[config.mk]
export PLATFORM = asap7
export DESIGN_NAME = rr_req_collector
export DESIGN_NICKNAME = d
export VERILOG_FILES = /design/src/rtl/rr_req_collector.sv
export SDC_FILE = /design/constraint.sdc
export NUM_CORES = 1
export LEC_CHECK = 0
export BUFFER_PORTS_ARGS = -buffer_cell BUFx2_ASAP7_75t_R
export CORE_MARGIN = 2
export CORE_UTILIZATION = 43
export CORNER = BC
export DETAILED_ROUTE_END_ITERATION = 10
export PLACE_DENSITY_LB_ADDON = 0.08
export SLEW_MARGIN = 20
export SYNTH_ARGS = -nofsm -noshare
export SYNTH_HDL_FRONTEND = slang
export SYNTH_SLANG_ARGS = --single-unit
[constraint.sdc]
# times in ps, capacitances in fF
create_clock -name clk_i -period 315 [get_ports clk_i]
set_input_delay 31.5 -clock clk_i [delete_from_list [all_inputs] [get_ports clk_i]]
set_output_delay 31.5 -clock clk_i [all_outputs]
set_load 5 [all_outputs]
[src/rtl/rr_req_collector.sv]
// Request collector ahead of the round-robin arbiter: per-source pending counters plus an
// IDLE/ISSUE/WAIT handshake. Define RR_REQ_OVF_STICKY_EN for sticky per-source overflow flags.
module rr_req_collector #(
  parameter int unsigned REQCNT   = 5,
  parameter int unsigned REQWIDTH = $clog2(REQCNT),
  parameter int unsigned DEPTH    = 4,
  parameter int unsigned CNTW     = $clog2(DEPTH + 1),
  parameter int unsigned TMO      = 8
) (
  input  logic                clk_i,
  input  logic                rst_n_i,
  input  logic [REQCNT-1:0]   strobe_i,
  input  logic [REQWIDTH-1:0] grant_num_i,
  input  logic                grant_val_i,
  output logic [REQCNT-1:0]   req_o,
  output logic                req_val_o,
  output logic                busy_o,
  output logic                tmo_o,
  output logic                gerr_o,
  output logic [REQCNT-1:0]   ovf_o,
  input  logic [REQCNT-1:0]   ovf_clr_i
);

  localparam int unsigned TW = (TMO > 1) ? $clog2(TMO) : 1;

  typedef enum logic [1:0] {StIdle, StIssue, StWait} state_e;

  state_e            state_q;
  logic [TW-1:0]     timer_q;
  logic [CNTW-1:0]   cnt_q [REQCNT];
  logic [CNTW-1:0]   cnt_d [REQCNT];
  logic [REQCNT-1:0] pend;
  logic [REQCNT-1:0] grant_oh;
  logic [REQCNT-1:0] dec;
  logic [REQCNT-1:0] ovf_ev;
  logic              grant_legal;

  // Out-of-range grant numbers never match a one-hot bit, so they are illegal by construction.
  always_comb begin
    pend     = '0;
    grant_oh = '0;
    for (int i = 0; i < int'(REQCNT); i++) begin
      pend[i]     = (cnt_q[i] != '0);
      grant_oh[i] = (grant_num_i == REQWIDTH'(i));
    end
  end

  assign grant_legal = (state_q == StWait) && grant_val_i && (|(grant_oh & req_o & pend));
  assign dec         = {REQCNT{grant_legal}} & grant_oh;

  always_comb begin
    ovf_ev = '0;
    for (int i = 0; i < int'(REQCNT); i++) begin
      cnt_d[i] = cnt_q[i];
      if (strobe_i[i] && !dec[i]) begin
        if (cnt_q[i] == CNTW'(DEPTH)) begin
          ovf_ev[i] = 1'b1;
        end else begin
          cnt_d[i] = cnt_q[i] + CNTW'(1);
        end
      end else if (dec[i] && !strobe_i[i]) begin
        cnt_d[i] = cnt_q[i] - CNTW'(1);
      end
    end
  end

  always_ff @(posedge clk_i) begin
    if (!rst_n_i) begin
      for (int i = 0; i < int'(REQCNT); i++) begin
        cnt_q[i] <= '0;
      end
    end else begin
      for (int i = 0; i < int'(REQCNT); i++) begin
        cnt_q[i] <= cnt_d[i];
      end
    end
  end

  always_ff @(posedge clk_i) begin
    if (!rst_n_i) begin
      state_q   <= StIdle;
      timer_q   <= '0;
      req_o     <= '0;
      req_val_o <= 1'b0;
      tmo_o     <= 1'b0;
      gerr_o    <= 1'b0;
    end else begin
      req_val_o <= 1'b0;
      tmo_o     <= 1'b0;
      gerr_o    <= 1'b0;
      unique case (state_q)
        StIdle: begin
          if (|pend) begin
            state_q   <= StIssue;
            req_o     <= pend;
            req_val_o <= 1'b1;
          end
        end
        StIssue: begin
          state_q <= StWait;
          timer_q <= '0;
        end
        StWait: begin
          // A grant on the final timer cycle takes priority over expiry.
          if (grant_val_i) begin
            state_q <= StIdle;
            gerr_o  <= !grant_legal;
          end else if (timer_q == TW'(TMO - 1)) begin
            state_q <= StIdle;
            tmo_o   <= 1'b1;
          end else begin
            timer_q <= timer_q + TW'(1);
          end
        end
        default: state_q <= StIdle;
      endcase
    end
  end

  assign busy_o = (state_q != StIdle);

`ifdef RR_REQ_OVF_STICKY_EN
  logic [REQCNT-1:0] ovf_q;

  always_ff @(posedge clk_i) begin
    if (!rst_n_i) begin
      ovf_q <= '0;
    end else begin
      ovf_q <= ovf_ev | (ovf_q & ~ovf_clr_i);
    end
  end

  assign ovf_o = ovf_q;
`else
  logic unused_ovf;
  assign unused_ovf = ^{ovf_ev, ovf_clr_i};
  assign ovf_o      = '0;
`endif

endmodule

# Word-level counts from Yosys, hierarchy flattened

Memory sizes are Yosys's and may differ from the RTL's.
Index checks and enable logic that the tools add are counted.

Flip-flop bits (word level): 13
Bits in latches: 0
RAM bits: 15
Bits in read-only memories: 0
Input bits: 16
Output and inout port bits: 14
Logic and storage cells: 115
Memories kept: 1

Add/sub/neg operators: 11
$mul: 0
Divide/modulo/power cells: 0
Order comparisons: 0
Eq/ne operators: 16
Shift operators: 0
Multiplexer cells: 31
Bitwise logic cells: 10
Reduce and logical (&&, ||, !) cells: 40

Memories:

| memory | words | width | read ports | clocked after Yosys merged registers in | wr ports | line | source |
|---|---|---|---|---|---|---|---|
| cnt_q  | 5     | 3     | 5          | 0                                       | 5        | 30   | `logic [CNTW-1:0] cnt_q [REQCNT];` |

Operators with widths:

| operator                                         | number |
|---|---|
| 2-to-1 mux 3 bit                                 | 22 |
| == test 3 bit, second input constant             | 7 |
| adder 3 x 1 -> 3 bit, second input constant      | 6 |
| bitwise AND 5 bit                                | 3 |
| nonzero test 3 bit                               | 5 |
| subtractor 3 x 1 -> 3 bit, second input constant | 5 |
| logical AND 1 bit                                | 12 |
| logical NOT 1 bit                                | 11 |
| OR reduction 5 bit                               | 2 |
| == test 3 x 2 -> 1 bit, second input constant    | 2 |
| 2-to-1 mux 2 bit                                 | 3 |
| != test 2 bit, second input constant             | 3 |
| one-hot mux 2 bit (3 select lines)               | 1 |
| one-hot mux 3 bit (2 select lines)               | 1 |
| AND reduction 2 bit                              | 3 |
| AND reduction 3 bit                              | 2 |
| bitwise OR 1 bit                                 | 5 |
| 2-to-1 mux 1 bit                                 | 4 |
| nonzero test 2 bit                               | 2 |
| == test 3 x 1 -> 1 bit, second input constant    | 1 |
| logical NOT 3 bit                                | 1 |
| != test 3 x 2 -> 1 bit, second input constant    | 1 |
| OR reduction 3 bit                               | 1 |
| == test 2 x 1 -> 1 bit, second input constant    | 1 |
| 3 further kinds                                  | 4 |

# Logic depth before layout (Yosys ltp)

Gate-level depths: netlist (run 1).

Word-level depth: 10
Depth in mapped cells: 11
Depth with buffers taken out: 10

# Least setup slack after synthesis (run 1)

Ideal clock, no wire load.

Path type: reg2reg
Start point: memory cnt_q[0][9] (netlist name)
End point: memory cnt_q[0][11] (netlist name)
Setup time: 15.1 ps
Arrival: 251.2 ps
Data required time: 299.9 ps
Setup slack: 48.8 ps
Cell stages (with the launch flop): 11
Buffers on the path: 1
Period minus slack after synthesis: 266.2 ps
Cell sequence: DFFHQNx1 AND3x1 OR5x1 AO31x2 OA21x2 BUFx6f FAx1 AND3x1 OAI21x1 AOI21x1 OA21x2

RTL lines:

| what               | line |
|---|---|
| start: declaration | 30 |

==> flow_summary.yaml, run 1 <==
run_status:
  outcome: "finished clean"
power_and_ir_drop:
  pwr-share-comb_pct: 34.2
  p_int_mw: 0.215
  p_leak_nw: 16.6
  p_sw_mw: 0.123
  p_seq_share_pct: 50.6
  pwr-share-clk_pct: 15.2
  ir_worst_vdd_mv: 2.02
  power.share.switching_pct: 36.3
  power_density_mw_per_mm2: 11800
hold_path:
  hold_class: "input port to flip-flop"
  worstHoldStart: "grant_val_i"
synthesis:
  ys.warnings.count: 2
  yosysSeqAreaShare_pct: 31.2
  avgSynthCellArea_um2: 0.124
  synth_top_area_cell: "DFFHQNx1"
  synth_top_cell_area_share_pct: 31.2
  yosys-top-cells-area: "DFFHQNx1 31%, AND2x2 5.7%, AND3x1 5.3%, INVx1 5.2%, OA21x2 3.9%"
  synth_area_um2: 26.2
  yosysUniqueCellTypes: 32
  postSynthCellCount: 212
  synth_seq_cells: 28
sta:
  rsz0062_at_grt: "false"
  finalCritPeriodShare_pct: 86.1
  max_freq_mhz: 3690
  holdWs_ps: 21.8
  slew_viol_final: 0
  finClkSkew_ps: 2.90
  finalSetupViolCount: 0
  period_needed_ps: 271
  setup-tns-final_ps: 0
  worst_pin_slew_ps: 71.6
  maxSlewHeadroom_pct: 77.6
  hold_viol: 0
floorplan:
  core_area_um2: 58.4
  ios: 30
  dieArea_um2: 139
  die_x_um: 11.8
  start_util_pct: 44.9
  core.rowCount: 28
  dieHeight_um: 11.8
route:
  wl_um: 477
  ant_nets: 0
  wl_m3_um: 240
  drc: 0
  routed-wl-m4_um: 32
  vias_per_cell: 6.61
  avgRoutedWirePerCell_um: 1.69
  num_vias: 1870
  dr.pass1.iters: 2
  wl_m2_um: 188
  drtIter0Drc: 47
final_layout:
  multi_input_area_um2: 15.4
  fillerInstances: 318
  drive_gt1_share_pct: 29.1
  stdcell_area_um2: 28.5
  synthToLayoutAreaGrowth_pct: 8.96
  regArea_um2: 8.16
  layout.nets: 247
  antenna_cells: 0
placement:
  gp_congestion: 0.537
  numPortBuffers: 19
  post_dp_cell_area_um2: 28.3
  dp_hpwl_um: 384
global_routing:
  grt_pass1_wl_um: 790
  grt_overflow: 0
  grt_max_degree: 26
  grt_use_total_pct: 4.29
  grt_pass1_vias: 1837
clock_tree:
  tritoncts: "built"
  path_clk_slew_ps: 32
  holdBufCountCts: 0
  post-cts-setup-buffer-count: 0
  cts_buffers: 3
  insertion_delay_ps: 37
  cts_max_path_buffers: 2
  cts_root_buf: "BUFx2"
  cts_max_level: 1
  clkSinkCount: 28
  cts-resized-gates: 0
setup_path:
  cp-start-kind: "flip-flop"
  end_kind: "flip-flop"
  startpoint: "cnt_q[0][9]$_SDFFE_PN0P_"
  cp.required_ps: 345
  crit_type: "flip-flop to flip-flop"
  rrSetupSlack_ps: 44
  worst-path-max-fanout: 9
  r2r_start: "cnt_q[0][9]$_SDFFE_PN0P_"
  cp.arrival_ps: 301
flow_run:
  drv_cap: 0
kinds of logic (layout without fill, tap and decap cells):
| family | count (synthesis) | count (layout) | share of synthesized area, % |
|---|---|---|---|
| xor gates and xnor gates | 6 | 6 | 3.67 |
| other | 1 | 5 | 0.167 |
| buffers and inverters | 43 | 54 | 9.80 |
| AOI/OAI and AO/OA | 49 | 49 | 23.0 |
| adders and majority gates | 2 | 2 | 1.56 |
| DFF | 28 | 28 | 31.2 |
| and+or+nand+nor | 83 | 83 | 30.6 |
final timing paths:
| kind | endpoint | cells after the start |
|---|---|---|
| setup / recovery | cnt_q[0][11]$_SDFFE_PN0P_ | 9 |
| hold / removal | gerr_o$_SDFF_PN0_ | 3 |
| setup reg to reg | cnt_q[0][11]$_SDFFE_PN0P_ | 9 |
| hold reg to reg | cnt_q[0][7]$_SDFFE_PN0P_ | 2 |
critical path, stage by stage, from the launching register on:
cell	delay [ps]
DFFHQNx1	58
AND3x1	23
OR5x1	43
AO31x2	28
OA21x2	28
FAx1	20
AND3x1	24
OAI21x1	12
AOI21x1	9
OA21x2	17
placed cells by master, fill, tap and decap left out, drive strengths merged:
cell    netlist  final
INV          32     32
DFFHQN       28     28
BUF          11     22
AND2         17     17
AND3         16     16
OA21         10     10
OAI21         8      8
OR3           8      8
AOI21         8      8
NAND2         7      7
NOR2          7      7
OR5           6      6
XNOR2         6      6
OR4           6      6
AND4          6      6
AO21          6      6
TIELO         1      5
AO22          4      4
OA211         4      4
AND5          4      4
NAND3         3      3
OAI22         3      3
AO31          2      2
OR2           2      2
AOI211        2      2
FA            2      2
OA22          1      1
OA31          1      1
NOR3          1      1
final cells by class:
| cell class | count | area share (%) |
|---|---|---|
| tie cells | 5 | 0.766 |
| inverters | 32 | 5.26 |
| repair buffers | 19 | 4.85 |
| flip-flops and latches | 28 | 28.6 |
| clock buffers | 3 | 0.766 |
| well taps | 56 | 5.72 |
| multi-input cells | 140 | 54.0 |
cells in the mapped netlist (all sizes together):
cell type	count
AOI211	2
NAND2	7
OR3	8
FA	2
NOR3	1
OA21	10
OR5	6
OA31	1
NOR2	7
DFFHQN	28
BUF	11
AND5	4
AO22	4
AND3	16
OAI21	8
AOI21	8
AO31	2
OAI22	3
AND2	17
OA22	1
TIELO	1
OR2	2
NAND3	3
AND4	6
OA211	4
XNOR2	6
OR4	6
AO21	6
INV	32
registers in the layout, summed over array words and instances (netlist names):
register,flops
req_val_o,1
req_o,5
timer_q,3
gerr_o,1
cnt_q,15
tmo_o,1
state_q,2
through the flow:
stage	setup slack, ps	cells	total power [mW]	utilization [%]
finish	43.6	283	0.337	48.9
floorplan	48.8	216	0.273	-
global route	35.4	283	0.351	48.9
detailed placement	44.5	280	0.292	48.5
global placement	46.3	280	0.291	48.5
CTS	44.1	283	0.341	48.9
metal layers:
metal,global-route usage (%),share of wire [%],up-vias
M3,9.28,50,74
M5,1.54,3.1,0
M7,0,0,-
M1,-,-,761
M2,8.80,39,1021
M6,0,0,0
M4,1.07,6.7,14
power by group through the flow:
stage / clock, mW / sequential (mW) / combinational, mW
finish: 0.0514 / 0.171 / 0.115
detailed placement: 0 / 0.176 / 0.116
global placement: 0 / 0.176 / 0.115
global route: 0.0570 / 0.172 / 0.122
floorplan: 0 / 0.173 / 0.101
CTS: 0.0533 / 0.171 / 0.116
Note: power is estimated with default switching activity, not from simulation.
==> run 2, diff against run 1 <==
- CORE_UTILIZATION: 43 -> 57
==> run 2 against run 1 <==
Net effect:
- register-to-register slack got worse by 2 ps
- clock power increased by 22%
- wire length is 1.9% lower
- worst setup slack got worse by 1.5 ps
- sequential share of layout area grew 0.12 points
- sequential power about the same
- critical path type unchanged
==> flow_summary.yaml, run 2 (same netlist as run 1, synthesis figures left out) <==
run_status:
  outcome: "finished clean"
floorplan:
  start_util_pct: 60.4
  core_area_um2: 43.4
  die_x_um: 10.8
  ios: 30
  dieHeight_um: 10.8
  core.rowCount: 24
  dieArea_um2: 116
global_routing:
  grt_busiest_layer: "M2"
  grt_overflow: 0
  grt_max_degree: 26
  grt_util_m4_pct: 1.17
  grt_use_total_pct: 5.11
  grt_pass1_wl_um: 789
  grt_pass1_vias: 1785
  m3_usage_pct: 10.8
  grt_use_m2_pct: 10.9
final_layout:
  drive_gt1_share_pct: 29.4
  finish.utilization_pct: 65.5
  antenna_cells: 0
  largest_reg_flops: 15
  reg_top3: "cnt_q x15, req_o x5, timer_q x3"
  final_cells: 276
  synthToLayoutAreaGrowth_pct: 8.52
  layout_commonest_cell: "INVx1"
  layout.nets: 247
  top_register: "cnt_q"
  mostFrequentLayoutCells: "31 x INVx1, 28 x DFFHQNx1, 22 x BUFx2"
sta:
  period_needed_ps: 273
  slew_viol_final: 0
  rsz0062_at_grt: "false"
  fin_ws_ps: 42.1
  max_freq_mhz: 3660
  hold_viol: 0
  worst_pin_slew_ps: 68.3
  finalCritPeriodShare_pct: 86.6
  finClkSkew_ps: 3.45
  maxSlewHeadroom_pct: 78.7
  finalSetupViolCount: 0
  setup-tns-final_ps: 0
hold_path:
  hold_class: "input port to flip-flop"
  hold_path_depth: 3
  holdPathEnd: "gerr_o$_SDFF_PN0_"
  worstHoldStart: "grant_val_i"
setup_path:
  crit_family: "compound AO/OA/AOI/OAI gates"
  end_kind: "flip-flop"
  r2r-end: "cnt_q[0][11]$_SDFFE_PN0P_"
  cp.required_ps: 349
  cp-start-kind: "flip-flop"
  cp.arrival_ps: 306
  crit_type: "flip-flop to flip-flop"
  crit_chain: "AND3x1 -> OR5x1 -> AO31x2 -> OA21x2 -> FAx1 -> AND3x1 -> OAI21x1 -> AOI21x1 -> OA21x2"
  slowest_stage: "DFFHQNx1"
  rr_worst_depth: 9
  r2r_start: "cnt_q[0][9]$_SDFFE_PN0P_"
  slowest_delay_ps: 59
  rrSetupSlack_ps: 42
  critPathBufInv: 0
  worst-path-max-fanout: 9
route:
  drtIter0Drc: 30
  avgRoutedWirePerCell_um: 1.70
  wl_um: 468
  vias_per_cell: 6.89
  ant_nets: 0
  dr.pass1.iters: 2
  drc: 0
  num_vias: 1903
clock_tree:
  cts_buffers: 3
  cts_max_level: 1
  cts_root_buf: "BUFx2"
  cts_max_path_buffers: 2
  holdBufCountCts: 0
  clkSinkCount: 28
  insertion_delay_ps: 39
  cts-resized-gates: 0
  post-cts-setup-buffer-count: 0
  tritoncts: "built"
  path_clk_slew_ps: 35
placement:
  post-place-cells: 272
  gp_congestion: 0.517
  numPortBuffers: 19
  dp_hpwl_um: 376
  pre_cts_ws_ps: 41.4
power_and_ir_drop:
  p_total_mw: 0.349
  ir_worst_vdd_mv: 2.41
  power_density_mw_per_mm2: 12300
  p_leak_nw: 16.6
flow_run:
  drv_cap: 0
-- run 2: cell count changes in the layout (fill, tap and decap cells not counted) --
cell    previous run  this run
BUFx4f             0         1
-- run 2: power breakdown --
part           switching, mW  total [mW]  internal, mW
clock network         0.0421      0.0628        0.0208
registers             0.0161       0.171         0.155
logic                 0.0680       0.115        0.0469
total                  0.126       0.349         0.223
-- run 2: area by class of cell --
| type | count | area [µm²] |
|---|---|---|
| multi-input cells | 140 | 15.4 |
| fillers | 238 | 15.0 |
| flip-flops and latches | 28 | 8.16 |
| inverters | 32 | 1.50 |
| well taps | 48 | 1.40 |
| repair buffers | 19 | 1.39 |
| clock buffers | 4 | 0.335 |
| tie cells | 5 | 0.219 |
-- run 2: worst register-to-register path, delay by kind of cell (launching register included) --
kind	cells	stage delay, ps
and+or+nand+nor	3	92
DFF	1	59
AOI/OAI and AO/OA	5	96
adders and majority gates	1	21
-- run 2: metal layers --
layer / vias to the layer above / wire, µm / part of all wire [%]
M7: - / 0 / 0
M6: 0 / 0 / 0
M5: 0 / 17 / 3.6
M4: 19 / 40 / 8.5
M3: 109 / 235 / 50
M2: 1013 / 176 / 38
M1: 762 / - / -
-- run 2: through the flow --
stage | hold WS, ps | cell area, µm²
CTS | 19.9 | 28.4
global route | 20.6 | 28.4
finish | 19.9 | 28.4
floorplan | 37.2 | 26.4
detailed placement | 48.5 | 28.1
global placement | 47.3 | 28.1
-- run 2: how the worst max path moves through the flow --
stage,from,to,slack [ps],depth (start not counted)
2_1_floorplan,cnt_q[0][9]$_SDFFE_PN0P_,cnt_q[0][11]$_SDFFE_PN0P_,49,10
6_report,cnt_q[0][9]$_SDFFE_PN0P_,cnt_q[0][11]$_SDFFE_PN0P_,42,9
5_1_grt,cnt_q[0][9]$_SDFFE_PN0P_,cnt_q[0][11]$_SDFFE_PN0P_,34,9
4_1_cts,cnt_q[0][9]$_SDFFE_PN0P_,cnt_q[0][11]$_SDFFE_PN0P_,43,9
3_5_place_dp,cnt_q[0][9]$_SDFFE_PN0P_,cnt_q[0][11]$_SDFFE_PN0P_,41,9
3_3_place_gp,cnt_q[0][9]$_SDFFE_PN0P_,cnt_q[0][11]$_SDFFE_PN0P_,46,9
